## config.mk

```make
export PLATFORM = ihp-sg13g2
export DESIGN_NAME = uart_host_cmd_framer
export DESIGN_NICKNAME = d
export VERILOG_FILES = /design/src/rtl/uart_host_pkg.sv /design/src/rtl/uart_bit_timer.sv /design/src/rtl/uart_host_cmd_framer.sv
export SDC_FILE = /design/constraint.sdc
export NUM_CORES = 1
export LEC_CHECK = 0
export BUFFER_PORTS_ARGS = -buffer_cell sg13g2_buf_2
export CAP_MARGIN = 40
export CORE_MARGIN = 20
export CORE_UTILIZATION = 60
export DETAILED_ROUTE_END_ITERATION = 10
export HOLD_SLACK_MARGIN = 0.12
export PLACE_DENSITY = 0.9
export SKIP_LAST_GASP = 1
export SYNTH_ARGS = -nofsm -noshare
export SYNTH_HDL_FRONTEND = slang
export SYNTH_SLANG_ARGS = --single-unit
```

## constraint.sdc

```tcl
create_clock -name clk_i -period 4.1 [get_ports clk_i]
set_clock_uncertainty 0.1 [all_clocks]
set_input_delay 0.82 -clock clk_i [delete_from_list [all_inputs] [get_ports clk_i]]
set_output_delay 0.82 -clock clk_i [all_outputs]
set_load 0.1 [all_outputs]
```

## src/rtl/uart_host_pkg.sv

```systemverilog
// Shared constants and types for the UART host command framer: opcodes, command types,
// framer FSM states and per-command byte counts.
package uart_host_pkg;

  localparam logic [7:0] OP_WR  = 8'hAA;
  localparam logic [7:0] OP_RD  = 8'hBB;
  localparam logic [7:0] OP_ALU = 8'hCC;
  localparam logic [7:0] OP_NOP = 8'hDD;

  typedef enum logic [1:0] {
    CmdWr  = 2'd0,
    CmdRd  = 2'd1,
    CmdAlu = 2'd2,
    CmdNop = 2'd3
  } cmd_type_e;

  typedef enum logic [2:0] {
    StIdle,
    StStart,
    StData,
    StParity,
    StStop,
    StGap
  } state_e;

  localparam int unsigned NUM_BYTES_WR  = 3;
  localparam int unsigned NUM_BYTES_RD  = 2;
  localparam int unsigned NUM_BYTES_ALU = 4;
  localparam int unsigned NUM_BYTES_NOP = 2;

  // Index of the final byte of a command sequence.
  function automatic logic [1:0] last_byte_idx(input cmd_type_e t);
    logic [1:0] idx;
    idx = 2'd0;
    unique case (t)
      CmdWr:  idx = 2'(NUM_BYTES_WR - 1);
      CmdRd:  idx = 2'(NUM_BYTES_RD - 1);
      CmdAlu: idx = 2'(NUM_BYTES_ALU - 1);
      CmdNop: idx = 2'(NUM_BYTES_NOP - 1);
    endcase
    return idx;
  endfunction

endpackage

```

## src/rtl/uart_bit_timer.sv

```systemverilog
// Bit-period down-counter: loaded with (prescale - 1) at the start of each bit,
// bit_end_o is high during the last cycle of the bit.
module uart_bit_timer #(
  parameter int unsigned CntW = 6
) (
  input  logic            clk_i,
  input  logic            rst_ni,
  input  logic            load_i,
  input  logic [CntW-1:0] load_val_i,
  output logic            bit_end_o
);

  logic [CntW-1:0] cnt_q, cnt_d;

  always_comb begin
    cnt_d = cnt_q;
    if (load_i) begin
      cnt_d = load_val_i;
    end else if (cnt_q != '0) begin
      cnt_d = cnt_q - 1'b1;
    end
  end

  always_ff @(posedge clk_i) begin
    if (!rst_ni) begin
      cnt_q <= '0;
    end else begin
      cnt_q <= cnt_d;
    end
  end

  assign bit_end_o = (cnt_q == '0);

endmodule

```

## src/rtl/uart_host_cmd_framer.sv

```systemverilog
// Host-side UART command framer: expands one parallel command into its opcode/operand
// byte sequence and serializes each byte as a UART frame. Option: UART_HOST_ERR_INJ_EN.
module uart_host_cmd_framer
  import uart_host_pkg::*;
#(
  parameter int unsigned DW       = 8,
  parameter int unsigned ADDR_W   = 3,
  parameter int unsigned FUNCT_W  = 4,
  parameter int unsigned GAP_BITS = 1
) (
  input  logic               clk_i,
  input  logic               rst_ni,
  input  logic               cmd_valid_i,
  output logic               cmd_ready_o,
  input  logic [1:0]         cmd_type_i,
  input  logic [ADDR_W-1:0]  cmd_addr_i,
  input  logic [DW-1:0]      cmd_wdata_i,
  input  logic [DW-1:0]      cmd_op_a_i,
  input  logic [DW-1:0]      cmd_op_b_i,
  input  logic [FUNCT_W-1:0] cmd_fun_i,
  input  logic [5:0]         prescale_i,
  input  logic               par_en_i,
  input  logic               par_typ_i,
`ifdef UART_HOST_ERR_INJ_EN
  input  logic               inj_par_err_i,
`endif
  output logic               tx_out_o,
  output logic               busy_o,
  output logic               frame_done_o
);

  localparam int unsigned CntW    = 5;
  localparam int unsigned BitIdxW = $clog2(DW);
  localparam int unsigned GapLast = (GAP_BITS == 0) ? 0 : GAP_BITS - 1;

  state_e             state_q, state_d;
  logic [CntW-1:0]    cnt_q, cnt_d;
  logic [1:0]         byte_idx_q, byte_idx_d;
  cmd_type_e          type_q;
  logic [ADDR_W-1:0]  addr_q;
  logic [DW-1:0]      wdata_q, op_a_q, op_b_q;
  logic [FUNCT_W-1:0] fun_q;
  logic [5:0]         presc_q;
  logic               par_en_q, par_typ_q, inj_q;

  logic          accept, bit_end_raw, bit_end, byte_done, last_byte;
  logic          timer_load, inj_in, par_bit;
  logic [5:0]    presc_in, timer_val;
  logic [DW-1:0] cur_byte;

`ifdef UART_HOST_ERR_INJ_EN
  assign inj_in = inj_par_err_i;
`else
  assign inj_in = 1'b0;
`endif

  assign accept   = cmd_valid_i && (state_q == StIdle);
  assign presc_in = (prescale_i < 6'd2) ? 6'd2 : prescale_i;
  assign bit_end  = bit_end_raw && (state_q != StIdle);

  // The first bit must time with the prescale being latched this cycle.
  assign timer_load = accept || bit_end;
  assign timer_val  = accept ? (presc_in - 6'd1) : (presc_q - 6'd1);

  uart_bit_timer #(
    .CntW(6)
  ) u_bit_timer (
    .clk_i      (clk_i),
    .rst_ni     (rst_ni),
    .load_i     (timer_load),
    .load_val_i (timer_val),
    .bit_end_o  (bit_end_raw)
  );

  assign last_byte = (byte_idx_q == last_byte_idx(type_q));
  assign byte_done = bit_end &&
                     (((state_q == StStop) && (GAP_BITS == 0)) ||
                      ((state_q == StGap) && (cnt_q == CntW'(GapLast))));

  always_comb begin
    state_d    = state_q;
    cnt_d      = cnt_q;
    byte_idx_d = byte_idx_q;
    unique case (state_q)
      StIdle: begin
        if (accept) begin
          state_d    = StStart;
          byte_idx_d = '0;
          cnt_d      = '0;
        end
      end
      StStart: begin
        if (bit_end) begin
          state_d = StData;
          cnt_d   = '0;
        end
      end
      StData: begin
        if (bit_end) begin
          if (cnt_q == CntW'(DW - 1)) begin
            state_d = par_en_q ? StParity : StStop;
            cnt_d   = '0;
          end else begin
            cnt_d = cnt_q + 1'b1;
          end
        end
      end
      StParity: begin
        if (bit_end) state_d = StStop;
      end
      StStop: begin
        if (bit_end && (GAP_BITS != 0)) begin
          state_d = StGap;
          cnt_d   = '0;
        end
      end
      StGap: begin
        if (bit_end && !byte_done) cnt_d = cnt_q + 1'b1;
      end
      default: state_d = StIdle;
    endcase
    if (byte_done) begin
      state_d    = last_byte ? StIdle : StStart;
      byte_idx_d = byte_idx_q + 1'b1;
      cnt_d      = '0;
    end
  end

  always_ff @(posedge clk_i) begin
    if (!rst_ni) begin
      state_q    <= StIdle;
      cnt_q      <= '0;
      byte_idx_q <= '0;
      type_q     <= CmdWr;
      addr_q     <= '0;
      wdata_q    <= '0;
      op_a_q     <= '0;
      op_b_q     <= '0;
      fun_q      <= '0;
      presc_q    <= 6'd2;
      par_en_q   <= 1'b0;
      par_typ_q  <= 1'b0;
      inj_q      <= 1'b0;
    end else begin
      state_q    <= state_d;
      cnt_q      <= cnt_d;
      byte_idx_q <= byte_idx_d;
      if (accept) begin
        type_q    <= cmd_type_e'(cmd_type_i);
        addr_q    <= cmd_addr_i;
        wdata_q   <= cmd_wdata_i;
        op_a_q    <= cmd_op_a_i;
        op_b_q    <= cmd_op_b_i;
        fun_q     <= cmd_fun_i;
        presc_q   <= presc_in;
        par_en_q  <= par_en_i;
        par_typ_q <= par_typ_i;
        inj_q     <= inj_in;
      end
    end
  end

  // Byte mux: opcode first, then operands zero-extended to the byte width.
  always_comb begin
    cur_byte = '0;
    unique case (type_q)
      CmdWr: begin
        unique case (byte_idx_q)
          2'd0:    cur_byte = DW'(OP_WR);
          2'd1:    cur_byte = DW'(addr_q);
          default: cur_byte = wdata_q;
        endcase
      end
      CmdRd: begin
        unique case (byte_idx_q)
          2'd0:    cur_byte = DW'(OP_RD);
          default: cur_byte = DW'(addr_q);
        endcase
      end
      CmdAlu: begin
        unique case (byte_idx_q)
          2'd0:    cur_byte = DW'(OP_ALU);
          2'd1:    cur_byte = op_a_q;
          2'd2:    cur_byte = op_b_q;
          default: cur_byte = DW'(fun_q);
        endcase
      end
      CmdNop: begin
        unique case (byte_idx_q)
          2'd0:    cur_byte = DW'(OP_NOP);
          default: cur_byte = DW'(fun_q);
        endcase
      end
    endcase
  end

  assign par_bit = (par_typ_q ? ~^cur_byte : ^cur_byte) ^ (inj_q && (byte_idx_q == 2'd0));

  always_comb begin
    tx_out_o = 1'b1;
    unique case (state_q)
      StStart:  tx_out_o = 1'b0;
      StData:   tx_out_o = cur_byte[cnt_q[BitIdxW-1:0]];
      StParity: tx_out_o = par_bit;
      default:  tx_out_o = 1'b1;
    endcase
  end

  assign busy_o       = (state_q != StIdle);
  assign cmd_ready_o  = (state_q == StIdle);
  assign frame_done_o = (state_q == StStop) && bit_end;

endmodule

```

**After elaboration in Yosys (flattened, before gate mapping)**

Index checks and enable logic that the tools add are counted.
W data, S select, Z words.

- Register bits after elaboration: 57
- Word-level logic and storage cells: 104
- Output and inout bits: 4
- Bits of input ports: 44

- Eq/ne operators: 23
- $lt $le $gt $ge: 2
- Reduce and logical (&&, ||, !) cells: 27
- Muxes and demuxes: 33
- Bitwise operators: 1
- Add/sub/neg operators: 5

Operators by type and width:

| kind | number |
|---|---|
| $pmux W8 S4 | 1 |
| $mux W5 | 5 |
| $mux W3 | 8 |
| $mux W6 | 4 |
| $pmux W8 S3 | 1 |
| $pmux W5 S4 | 1 |
| $pmux W3 S6 | 1 |
| $sub A6 B1 Y6 const B | 3 |
| $mux W8 | 2 |
| $pmux W8 S2 | 1 |
| $ne A3 B3 Y1 const B | 5 |
| $reduce_xnor A8 Y1 | 1 |
| $reduce_xor A8 Y1 | 1 |
| $reduce_and A7 Y1 | 1 |
| $eq A2 B2 Y1 const B | 3 |
| $eq A3 B2 Y1 const B | 2 |
| $eq A3 B3 Y1 const B | 2 |
| $logic_and A1 B1 Y1 | 6 |
| $logic_not A6 Y1 | 1 |
| $lt A6 B2 Y1 const B | 1 |
| $mux W2 | 3 |
| $ne A2 B1 Y1 const B | 3 |
| $pmux W2 S3 | 1 |
| $reduce_bool A2 Y1 | 3 |
| other kinds (24) | 31 |

**Longest topological paths before layout**

Gate-level depths: netlist (run 1).

- Depth in word-level cells: 7
- Gate-level depth with buffers: 12
- Gate-level depth less buffers: 9

**By module**

Synthesis (run 1) repeated with hierarchy kept, for this count alone.

- Cell total of the unflattened synthesis: 375
- Area, all modules: 6,263.0 sq um

By module, submodules not included:

| module | seq. area each (sq um) | instances | cells each | area an instance (sq um) |
|---|---|---|---|---|
| uart_host_cmd_framer | 2,498.4 | 1 | 336 | 5,675.2 |
| uart_bit_timer | 293.9 | 1 | 39 | 587.8 |

**Least setup slack after synthesis (run 1)**

OpenSTA, ideal clock, no wires.

- Path kind: register -> output
- Start point: register u_bit_timer.cnt_q[2]
- End point: output frame_done_o
- Path slack: 1,704 ps
- Required time: 3,180 ps
- Arrival: 1,476 ps
- Buffers on the path: 0
- Stages on the path, launching flop included: 4
- Path through: dfrbpq_1 nor4_1 nand2_1 nor3_1

- Longest elaborated chain between the ends: 3

RTL lines:

| what | RTL line | text |
|---|---|---|
| start: declaration | uart_bit_timer.sv:13 | `logic [CntW-1:0] cnt_q, cnt_d;` |
| start signal: assignment | uart_bit_timer.sv:28 | `cnt_q <= cnt_d;` |
| $logic_not A6 Y1 | uart_bit_timer.sv:32 | `assign bit_end_o = (cnt_q == '0);` |
| $logic_and A1 B1 Y1 | uart_host_cmd_framer.sv:59 | `assign bit_end = bit_end_raw && (state_q != StIdle);` |
| $logic_and A1 B1 Y1 | uart_host_cmd_framer.sv:211 | `assign frame_done_o = (state_q == StStop) && bit_end;` |
| end: declaration | uart_host_cmd_framer.sv:29 | `output logic frame_done_o` |

Every way passes these cells.

**Worst setup path in the final report (run 1)**

- Start point: register byte_idx_q[1]
- End point: output tx_out_o

- Longest elaborated chain between the ends: 6
- Elaborated cells on any way between the ends: 14
- Those cells by class: eq/ne (2); mux (9); reduce/logical (3)

RTL lines:

| what | RTL line | text |
|---|---|---|
| start: declaration | uart_host_cmd_framer.sv:38 | `logic [1:0] byte_idx_q, byte_idx_d;` |
| start signal: assignment | uart_host_cmd_framer.sv:147 | `byte_idx_q <= byte_idx_d;` |
| $eq A2 B2 Y1 (tied with other cells) | uart_host_cmd_framer.sv:181 | `unique case (byte_idx_q)` |
| $pmux W8 S3 (tied with other cells) | uart_host_cmd_framer.sv:181 |  |
| $pmux W8 S4 * | uart_host_cmd_framer.sv:166 | `unique case (type_q)` |
| $bmux W1 S3 (tied with other cells) | uart_host_cmd_framer.sv:203 | `StData: tx_out_o = cur_byte[cnt_q[BitIdxW-1:0]];` |
| $mux W1, on equally long branches | uart_host_cmd_framer.sv:203, uart_host_cmd_framer.sv:197 |  |
| $pmux W1 S3 * | uart_host_cmd_framer.sv:201 | `unique case (state_q)` |
| end: declaration | uart_host_cmd_framer.sv:27 | `output logic tx_out_o,` |

Mark *: on every way between the ends. The rest lies on a longest branch, timed or not. The select of a mux whose other input is x is not followed.

==> results list, run 1 <==
- The run finished, with violations left.
- Violations in the final reports: max-fanout violations
- Across the run, the number of max-cap violations was 0.
* Setup Crit Path Kind: register to output pin
- OpenSTA, run right after detailed placement, puts the worst setup slack at 1.39 ns.
- For this run, the leading register cell type out of synthesis is dfrbpq_1.
* Number of I/O port buffers: 47
- The die covers 0.0198 sq mm.
* Die X: 141 um
- Root buf cell: buf_4
- Synth top cells by count: nand2_1, a21oi_1, dfrbpq_1
- In this run, CTS created clock tree buffers numbering 17.
* Number of distinct library cell variants in the gate-level netlist after synthesis: 33
* Final core area utilization: 0.769
- HPWL after DPL: 8950 um
- Static Leak: 174 nW
* Routed len/inst: 21.8 um
* Crit path time final: 3.07 ns
* Die Height: 141 um
* Count of nets after finishing: 582
- Pin slew with the least headroom to its limit: 0.451 ns
* Most frequent cell after synthesis: nand2_1
- Headroom to the max-slew limit came out at 0.820.
- Beginning of the critical path: byte_idx_q[1]
- Total via count after detailed routing: 3154
- Depth of the CTS H-tree: 4
- At the worst endpoint, the required time is 3.18 ns.
- Crit Reg-Reg Startpoint: state_q[1]
* Layout filler cell count: 429
* Area share of the leading cell type in the synthesized netlist: 0.460
* Largest net degree at the start of global routing: 17
* Delay of the slowest cell on the worst path: 0.23 ns
- In the routed design, unresolved DRC markers number 0.
- The initial utilization of the core area, before any placement, comes to 0.640.
- Summed negative setup slack over all endpoints: 0 ns
* Routed wire length on Metal3: 5100 um
- The first global-routing pass estimated 19100 um of wire.
- Of the cells placed in the final design, the portion with a size suffix greater than 1 is 0.127.
- Hold Vio Cnt, Final: 0
* Cell repeated most along the worst path: xnor2_1
- For this design, the sink count on the clock tree is 57.
- The worst setup path is launched from a register.
- After synthesis the netlist holds a flip-flop and latch count of 57.
- Dividing total power by cell area gives a power density of 267 mW/mm^2.
- Endpoint type of the worst setup path: output pin
- The first TritonRoute pass finished after 5 iterations.
* Critical path buffers and inverters: 3
- Area of the placeable core: 0.00948 sq mm
- Summed over all nets, wire length on Metal4 after detailed routing comes to 624 um.
* Number of buffers inserted for hold repair after clock tree synthesis: 0
* Final worst setup slack: 1.03 ns
- CTS Buffer Depth: 2
- Setup repair after global routing left no endpoint under its margin.
- Walking the worst path, the cells encountered are buf_1 -> buf_1 -> nor2b_1 -> a21o_1 -> a21oi_1 -> xnor2_1 -> xnor2_1 -> xnor2_1 -> xnor2_1 -> a21o_1 -> buf_2.
* Average cell area after synthesis: 14.7 sq um
- Critical path's top delay family: buffers and inverters
- Class of the worst hold path: register to register
* Post-detailed-route count of antenna-violating nets: 0
* Maximum fanout along the worst path: 8
- Share of the cycle needed by the critical path after routing: 0.750
- Placement row count: 25
- Clock tree from TritonCTS: done
- Area growth from synthesis to final layout: 20.1%
- The repair_antennas step left the layout with diodes totalling 0.
* DRT Metal2 WL: 6050 um
* Netlist area before placement: 0.00607 sq mm
- In this run, post-CTS repair resized a total of 0 instances.
- For this run, the number of Yosys warnings is 1.
- The initial antenna violation count came to 0.
- Number of well taps: 0
* Global placer's final weighted congestion: 0.519
* Max-fanout violation count: 1
* VDD IR max: 1.95 mV
- The synthesized design spends more area on one cell type than any other, namely dfrbpq_1.
- The count of final max-slew check failures came to 0.
- Total power draw: 1.95 mW
- Remaining global-route overflow: 0
* Syn Inst Count: 414
- In this run the most critical hold path is launched from op_a_q[2].
* # IOs: 48
- Via count of the first global-routing pass: 3193
- Total routing usage reported by global routing: 0.0860
* Arrival time reported for the critical path endpoint: 2.15 ns
- For the worst-skew pair, the clock arrives at the later sink with an insertion delay of 0.33 ns.
- Clock-pin slew on the worst setup and hold paths: 0.03 ns
- After synthesis, the cell types taking the most area are dfrbpq_1, nand2_1, a21oi_1.
- Avg Vias per Cell: 5.81
- Cell with the biggest individual delay on the critical path: nor2b_1
* Starting DRC count in detailed routing: 217
- Buffers added to address setup during post-CTS repair amount to 0.
* Total Wirelength: 11800 um
- Fmax: 325 MHz
- Finish-stage setup viols: 0
- Sequential share of the synthesized area: 0.460
[area by class of cell]
cell class,count,area (sq um),area share
Clock buffer,17,392,0.0538
Clock inverter,7,38.1,0.00523
Inverter,15,87.1,0.0119
Multi-Input combinational cell,311,2910,0.399
Sequential cell,57,2790,0.383
Tie cell,57,414,0.0567
Timing Repair Buffer,79,659,0.0903
[tightest hold or removal path, cell delays in order (launching register included)]
cell	delay (ns)
dfrbpq_1	0.18
nand2_1	0.04
a21oi_1	0.05
[placed cells by master (no fill, tap or decap), types with 10 or more instances in the layout]
| cell type | count |
|---|---|
| nand2_1 | 84 |
| a21oi_1 | 64 |
| dfrbpq_1 | 57 |
| tiehi | 57 |
| buf_2 | 47 |
| nor2_1 | 34 |
| buf_1 | 32 |
| inv_1 | 21 |
| nor3_1 | 18 |
| o21ai_1 | 17 |
| buf_8 | 16 |
| xnor2_1 | 12 |
| nor2b_1 | 10 |
[routing by layer]
metal   vias up  GRT usage  share of wire
Metal2     1377      0.215           0.51
Metal1     1642          -              -
Metal4        9    0.00262          0.053
Metal3      126      0.136           0.43
Metal5        -          0         0.0062
[power breakdown]
| group | switching (mW) | internal [mW] | total (mW) |
|---|---|---|---|
| logic | 0.353 | 0.193 | 0.546 |
| clock network | 0.165 | 0.298 | 0.463 |
| registers | 0.0498 | 0.887 | 0.937 |
| total | 0.567 | 1.38 | 1.95 |
[flip-flops by register name, indices dropped and copies added, names as in the netlist, 3 cells and up]
signal / count
state_q: 3
u_bit_timer.cnt_q: 6
cnt_q: 5
addr_q: 3
fun_q: 4
presc_q: 6
op_b_q: 8
wdata_q: 8
op_a_q: 8
[stage by stage]
step | hold slack (ns) | cell area [sq um] | instances
2_1_floorplan | 0.176 | 6480 | 470
3_3_place_gp | 0.186 | 6860 | 519
3_5_place_dp | 0.196 | 6860 | 519
4_1_cts | 0.205 | 7290 | 543
5_1_grt | 0.221 | 7290 | 543
6_report | 0.204 | 7290 | 543
[path summary, 6_finish.rpt]
path	end	slack, ns	depth (start not counted)
worst min register to register	op_a_q[2]	0.20	2
worst max-delay path	tx_out_o	1.03	11
worst min-delay path	op_a_q[2]	0.20	2
worst max register to register	op_a_q[4]	2.22	9
[cell families (layout without fill, tap and decap cells)]
family	Yosys count	count (layout)	synth area share
other	1	57	0.00120
AOI/OAI and AO/OA	105	105	0.172
DFF	57	57	0.460
muxes	2	2	0.0126
and+or+nand+nor	189	189	0.259
xor gates and xnor gates	15	15	0.0359
buffers and inverters	45	118	0.0595
(Power assumes the default switching activity.)
==> run 2: changes to the inputs <==
--- a/config.mk
+++ b/config.mk
@@ -8,10 +8,10 @@
 export BUFFER_PORTS_ARGS = -buffer_cell sg13g2_buf_2
 export CAP_MARGIN = 40
 export CORE_MARGIN = 20
-export CORE_UTILIZATION = 60
+export CORE_UTILIZATION = 53
 export DETAILED_ROUTE_END_ITERATION = 10
 export HOLD_SLACK_MARGIN = 0.12
-export PLACE_DENSITY = 0.9
+export PLACE_DENSITY = 0.85
 export SKIP_LAST_GASP = 1
 export SYNTH_ARGS = -nofsm -noshare
 export SYNTH_HDL_FRONTEND = slang
==> constraint.sdc (replaced) <==
create_clock -name clk_i -period 2.8 [get_ports clk_i]
set_clock_uncertainty 0.1 [all_clocks]
set_input_delay 0.56 -clock clk_i [delete_from_list [all_inputs] [get_ports clk_i]]
set_output_delay 0.56 -clock clk_i [all_outputs]
set_load 0.1 [all_outputs]
==> results list, run 2 (synthesized netlist as in run 1, its figures left out) <==
* Crit path time final: 2.64 ns
- Metal2 Resource Use GR: 0.202 (-0.0137)
- The violation count after the first detailed-routing iteration is 190 (-12%).
* Pin slew with the least headroom to its limit: 0.523 ns (+0.0725 ns)
- The Metal4 layer usage reported by global route is 0.00278 (+0.000159).
- Total Wirelength: 11700 um (-1.1%)
- The reported leakage power is 259 nW (+48%).
- The filler cell count came to 550 (+28%).
* Leading cell type in the layout, fill and taps excluded: nand2_1
* Slew HR: 0.791 (-0.0289)
- The maximum vdd drop came to 4.17 mV (+110%).
- Number of well taps: 0 (unchanged)
* Required time at the worst-slack endpoint: 2.14 ns (-1.04 ns)
* Summed negative setup slack over all endpoints: 0 ns (unchanged)
* Number of I/O port buffers: 47 (unchanged)
* Clk pwr share: 0.238 (about the same)
- The global-route total usage across every layer came to 0.0780 (-0.00806).
- The maximum number of pins on one net before global-route repair is 17 (unchanged).
- Setup repair after global routing left no endpoint under its margin.
* Avg Vias per Cell: 5.77 (-0.75%)
- Violations in the final reports: max-fanout violations
* Maximum capacitance violations: 0 (unchanged)
- # IOs: 48 (unchanged)
- The iteration count of the initial detailed-routing pass came to 4 (-1).
- The fraction of final layout cells with drive strength greater than 1 was 0.128 (+0.00137).
- The number of core rows came to 27 (+8.0%).
- Fraction of power consumed by sequential logic: 0.481 (about the same)
* Total power draw: 2.85 mW (+46%)
- The clock slew at the register clock pins of the worst setup and hold paths was 0.03 ns (about the same).
* Area of the placeable core: 0.0109 sq mm (+15%)
* Post-detailed-route count of antenna-violating nets: 0 (unchanged)
- The final-report setup violation count was 0 (unchanged).
- Metal2 is the most crowded layer.
* Depth of the CTS H-tree: 4 (unchanged)
- Total via count after detailed routing: 3142 (-0.38%)
- Metal4 wire length: 540 um (-13%)
- The maximum fanout along the worst path came to 7 (-1).
- The insertion delay to the later sink of the worst-skew pair is 0.33 ns (about the same).
- The net switching power figure was 0.821 mW (+45%).
* Count of nets after finishing: 584 (+0.34%)
* Switching part of the total: 0.288 (-0.00306)
* Share of the cycle needed by the critical path after routing: 0.944
* Via count of the first global-routing pass: 3179 (-0.44%)
* Combinational share of power: 0.280 (about the same)
- Max-fanout violation count: 1 (unchanged)
* Global placer's final weighted congestion: 0.515 (-0.71%)
- The flow ran to the end, but the final reports show violations.
- Die Height: 147 um (+4.6%)
- DRT Metal2 WL: 6140 um (+1.6%)
- Fmax: 378 MHz
- The wire length of the first global-routing pass came to 19200 um (+0.65%).
- The power per unit of standard cell area is 389 mW/mm^2 (+46%).
- The final standard cell utilization of the core was 0.672 (-0.0967).
* Cell internal power dissipation: 2.02 mW (+47%)
- Initial Util: 0.558 (-0.0821)
- STA classifies the critical path startpoint as a register.
- The routed length on Metal3 was 5030 um (-1.4%).
- Hold Vio Cnt, Final: 0 (unchanged)
* Endpoint type of the worst setup path: output pin
* Die Footprint: 0.0216 sq mm (+9.4%)
* Remaining global-route overflow: 0 (unchanged)
- The maximum count of clock buffers along a single path was 2 (unchanged).
- Largest registers: op_a_q x8, op_b_q x8, wdata_q x8
- Root buf cell: buf_4
- HPWL after DPL: 9370 um (+4.7%)
- The number of clock sinks seen by CTS came to 57 (unchanged).
- Most used cells in the layout excluding fill and tap cells: nand2_1, a21oi_1, dfrbpq_1, tiehi, buf_2
- The initial antenna violation count is 0 (unchanged).
- Routed len/inst: 21.5 um (-1.5%)
- Final Max Tran Viols: 0 (unchanged)
* Clock tree from TritonCTS: done
- TritonCTS buffer count: 17 (unchanged)
* Class of the worst hold path: register to register
* Setup Crit Path Kind: register to output pin
- The final antenna diode count came to 0 (unchanged).
* Tightest hold margin: 0.204 ns (-0.0000720 ns)
- DRC Markers: 0 (unchanged)
* Area growth from synthesis to final layout: 20.5%
- Die X: 147 um (+4.6%)
- The signal arrival time at the worst endpoint is 1.98 ns (-0.17 ns).
- The post-CTS setup-driven buffer insertion count was 0 (unchanged).
- Metal3 Usage GRT: 0.118 (-0.0183)
## run 2: repair_timing
action                     in CTS  in global routing
setup endpoints to repair       0                  1
hold buffers                    0                  0
gates resized for setup         0                  2
## run 2: power by group through the flow
stage	Sequential, mW	Clock, mW	Combinational [mW]
after detailed placement	1.38	0	0.782
after CTS	1.37	0.687	0.792
after global placement	1.38	0	0.758
after global routing	1.38	0.720	0.880
after floorplan	1.34	0	0.656
final	1.37	0.678	0.798
## run 2: path summary, 6_finish.rpt
kind | endpoint | slack (ns) | depth (start not counted) | start
worst max-delay path | tx_out_o | 0.16 | 11 | byte_idx_q[0]
worst min-delay path | op_a_q[6] | 0.20 | 2 | op_a_q[6]
worst max register to register | cnt_q[1] | 0.81 | 9 | state_q[1]
worst min register to register | op_a_q[6] | 0.20 | 2 | op_a_q[6]
## run 2: stage by stage
step	std cells	cell area, sq um	setup WS [ns]
final	545	7310	0.156
after global routing	545	7310	0.0243
after CTS	545	7300	0.108
after detailed placement	521	6870	0.475
after global placement	521	6870	0.523
after floorplan	470	6480	0.664
## run 2: worst max-delay path: stages, from the launching register on
cell and delay (ns):
dfrbpq_1 0.25, buf_1 0.14, buf_1 0.13, nor2b_1 0.14, a21o_1 0.09, a221oi_1 0.08
a21oi_1 0.18, xnor2_1 0.13, xnor2_1 0.11, xnor2_1 0.10, a21o_1 0.12, buf_4 0.16
## run 2: area by class of cell
cell class,instances,area [sq um],area share
multi-input combinational,311,2910,0.398
sequential,57,2790,0.382
timing repair buffer,81,680,0.0931
tie,57,414,0.0566
clock buffer,17,392,0.0536
inverter,15,87.1,0.0119
clock inverter,7,38.1,0.00521
## run 2: routing by layer
layer / part of all wire / vias to the layer above
Metal5: 0 / -
Metal4: 0.046 / 0
Metal3: 0.43 / 102
Metal2: 0.52 / 1390
Metal1: - / 1650
==> run 3: changes to the inputs <==
--- a/config.mk
+++ b/config.mk
@@ -5,13 +5,13 @@
 export SDC_FILE = /design/constraint.sdc
 export NUM_CORES = 1
 export LEC_CHECK = 0
-export BUFFER_PORTS_ARGS = -buffer_cell sg13g2_buf_2
 export CAP_MARGIN = 40
 export CORE_MARGIN = 20
-export CORE_UTILIZATION = 53
+export CORE_UTILIZATION = 57
 export DETAILED_ROUTE_END_ITERATION = 10
+export DONT_BUFFER_PORTS = 1
 export HOLD_SLACK_MARGIN = 0.12
-export PLACE_DENSITY = 0.85
+export PLACE_DENSITY = 0.84
 export SKIP_LAST_GASP = 1
 export SYNTH_ARGS = -nofsm -noshare
 export SYNTH_HDL_FRONTEND = slang
==> results list, run 3 (synthesized netlist as in run 1, its figures left out) <==
- Outcome: finished, violations left
* Violations in the final reports: max-fanout violations
* Source of the worst hold timing path: rst_ni
- Maximum capacitance violations: 0 (unchanged)
- The detailed-route wire length per cell is 22.2 um (+3.3%).
* Number of search-and-repair iterations in the first detailed-routing pass: 4 (unchanged)
- In this run the worst hold path is classified as primary input to register.
* VDD IR max: 5.86 mV (+41%)
- The number of nets in the layout was 541 (-7.4%).
- Global-route wire length before repair: 17900 um (-6.5%)
- Static Leak: 226 nW (-13%)
- Starting DRC count in detailed routing: 251 (+32%)
- The combined area of the multi-input logic cells was 0.00291 sq mm (unchanged).
* Crit path time final: 2.65 ns (+0.00432 ns)
- The number of well taps is 0 (unchanged).
- The worst register-to-register path begins at state_q[0].
- STA classifies the critical path startpoint as a register.
* DRC Markers: 0 (unchanged)
* Reg-to-reg endpoint: u_bit_timer.cnt_q[5]
- The die span in y was 143 um (-2.6%).
- Maximum fanout along the worst path: 7 (unchanged)
* Worst hold endpoint: presc_q[1]
* Total Wirelength: 11100 um (-4.8%)
* Pin slew with the least headroom to its limit: 0.528 ns (+0.00457 ns)
- The portion of the clock cycle consumed by the worst path in the final layout was 0.946 (+0.00154).
* Area of the placeable core: 0.0101 sq mm (-7.2%)
- The critical path required time came to 2.14 ns (about the same).
* Seq. cell area: 0.00279 sq mm (unchanged)
- Setup Crit Path Kind: register to output pin
- Critical path's top delay family: XOR/XNOR gates
- Number of I/O port buffers: 0 (-100%)
- Critical path buffers and inverters: 3 (unchanged)
- Endpoint type of the worst setup path: output pin
* Finish-stage setup viols: 0 (unchanged)
* Via count of the first global-routing pass: 2979 (-6.3%)
- The clock slew at the register clock pins of the worst setup and hold paths was 0.03 ns (about the same).
- CTS Buffer Depth: 2 (unchanged)
* Power density of the placed cells: 408 mW/mm^2 (+4.8%)
- Clock tree from TritonCTS: done
- Depth of the worst hold-timing path: 1 (-1)
* Global placer's final weighted congestion: 0.530 (+2.9%)
- In the layout the commonest cells are nand2_1, a21oi_1, dfrbpq_1, tiehi, buf_1.
* Number of antenna violations at the first check in global routing: 0 (unchanged)
- Post-CTS Resized: 0 (unchanged)
- Largest net degree at the start of global routing: 17 (unchanged)
- The total overflow reported by the global router came to 0 (unchanged).
- TritonCTS buffer count: 17 (unchanged)
- Die Footprint: 0.0205 sq mm (-5.1%)
- The fraction of final layout cells with drive strength greater than 1 is 0.0478 (-0.0806).
* Root buf cell: buf_4
- The total Metal4 wirelength after detailed routing is 207 um (-62%).
- Post-detailed-route count of antenna-violating nets: 0 (unchanged)
- Traced cell by cell, the critical path runs through buf_1 -> buf_1 -> nor2_1 -> a21o_1 -> a21oi_1 -> xnor2_1 -> xnor2_1 -> xnor2_1 -> xnor2_1 -> a21o_1 -> buf_4.
- Layout filler cell count: 508 (-7.6%)
- The minimum hold slack is 0.193 ns (-0.0112 ns).
- The per-cell via count in the routed design came to 5.90 (+2.3%).
- The pre-CTS worst setup slack was 0.509 ns (+0.0347 ns).
- The relative max-transition margin is 0.790 (-0.00182).
- Placement row count: 26 (-3.7%)
- The x dimension of the die came to 143 um (-2.6%).
* Cell repeated most along the worst path: xnor2_1
- Final Max Tran Viols: 0 (unchanged)
- The library cell used most frequently in the layout, excluding fill and tap cells, is nand2_1.
- The number of endpoints with negative hold slack in the final report came to 0 (unchanged).
* Setup repair after global routing missed its margin: false
* Final worst setup slack: 0.152 ns (-0.00432 ns)
- Total via count after detailed routing: 2961 (-5.8%)
- The quantity of hold-fixing buffers added after cts came to 0 (unchanged).
- The max-fanout violation count came to 1 (unchanged).
- The number of top-level pins is 48 (unchanged).
- HPWL after DPL: 8900 um (-5.0%)
* Clock insertion delay at the later pin of the skew report: 0.33 ns (about the same)
* Total power draw: 2.82 mW (-0.86%)
- The number of cells on the worst reg-to-reg path is 9 (unchanged).
- Arrival time reported for the critical path endpoint: 1.99 ns (about the same)
- Clk sink count: 57 (unchanged)
- The post-route Metal2 wirelength came to 5810 um (-5.4%).
- In the final layout, the registers with the most flip-flops are op_a_q x8, op_b_q x8, wdata_q x8.
* Depth of the CTS H-tree: 4 (unchanged)
- Internal reg-to-reg setup slack: 0.84 ns (+0.03 ns)
- The total negative slack is 0 ns (unchanged).
* Final core area utilization: 0.685 (+0.0128)
- The global-route total usage across every layer was 0.0790 (+0.00103).
* Routed wire length on Metal3: 5120 um (+1.8%)
- Relative to the synthesized area, the layout overhead comes to 14.0%.
* Delay of the slowest cell on the worst path: 0.22 ns (-0.03 ns)
- The initial core utilization is 0.601 (+0.0431).
- Number of buffers inserted to repair setup after CTS: 0 (unchanged)
* Cell with the biggest individual delay on the critical path: dfrbpq_1
* Fmax: 378 MHz (-0.16%)
- Total inserted antenna cells: 0 (unchanged)
==> run 3: cell count changes in the layout (fill, tap and decap cells not counted), sizes merged <==
cell	before	now
buf	98	55
==> run 3: worst max path at each step <==
stage / start / to / slack [ns] / depth (start not counted)
floorplan: u_bit_timer.cnt_q[2] / frame_done_o / 0.66 / 3
global placement: type_q[0] / tx_out_o / 0.58 / 10
detailed placement: byte_idx_q[1] / tx_out_o / 0.51 / 11
CTS: byte_idx_q[1] / tx_out_o / 0.14 / 11
global route: byte_idx_q[1] / tx_out_o / 0.01 / 11
finish: byte_idx_q[0] / tx_out_o / 0.15 / 11
==> run 3: layer usage <==
layer	GRT usage	part of all wire	up-vias
Metal3	0.128	0.46	62
Metal4	0	0.019	2
Metal2	0.196	0.52	1336
Metal5	0	0.00090	-
Metal1	-	-	1561
==> run 3: power by group <==
group	internal (mW)	switching [mW]
logic	0.267	0.499
clock network	0.437	0.249
registers	1.30	0.0690
==> run 3: worst register-to-register path, delay by kind of cell, from the launching register on <==
kind	cells	stage delay, ns
AND/OR/NAND/NOR	5	0.77
buffers and inverters	1	0.37
flip-flops	1	0.22
XOR/XNOR	1	0.10
AO/OA/AOI/OAI	2	0.27
==> run 3: metrics by stage <==
stage / instances / cell area, sq um
5_1_grt: 502 / 6920
3_5_place_dp: 478 / 6480
6_report: 502 / 6920
4_1_cts: 502 / 6910
2_1_floorplan: 470 / 6480
3_3_place_gp: 478 / 6480
==> run 3: layout make-up <==
type                       instances  share of cell area
sequential                        57               0.404
multi-input combinational        311               0.421
timing repair buffer              38              0.0412
tie                               57              0.0598
inverter                          15              0.0126
clock inverter                     7             0.00551
clock buffer                      17              0.0567
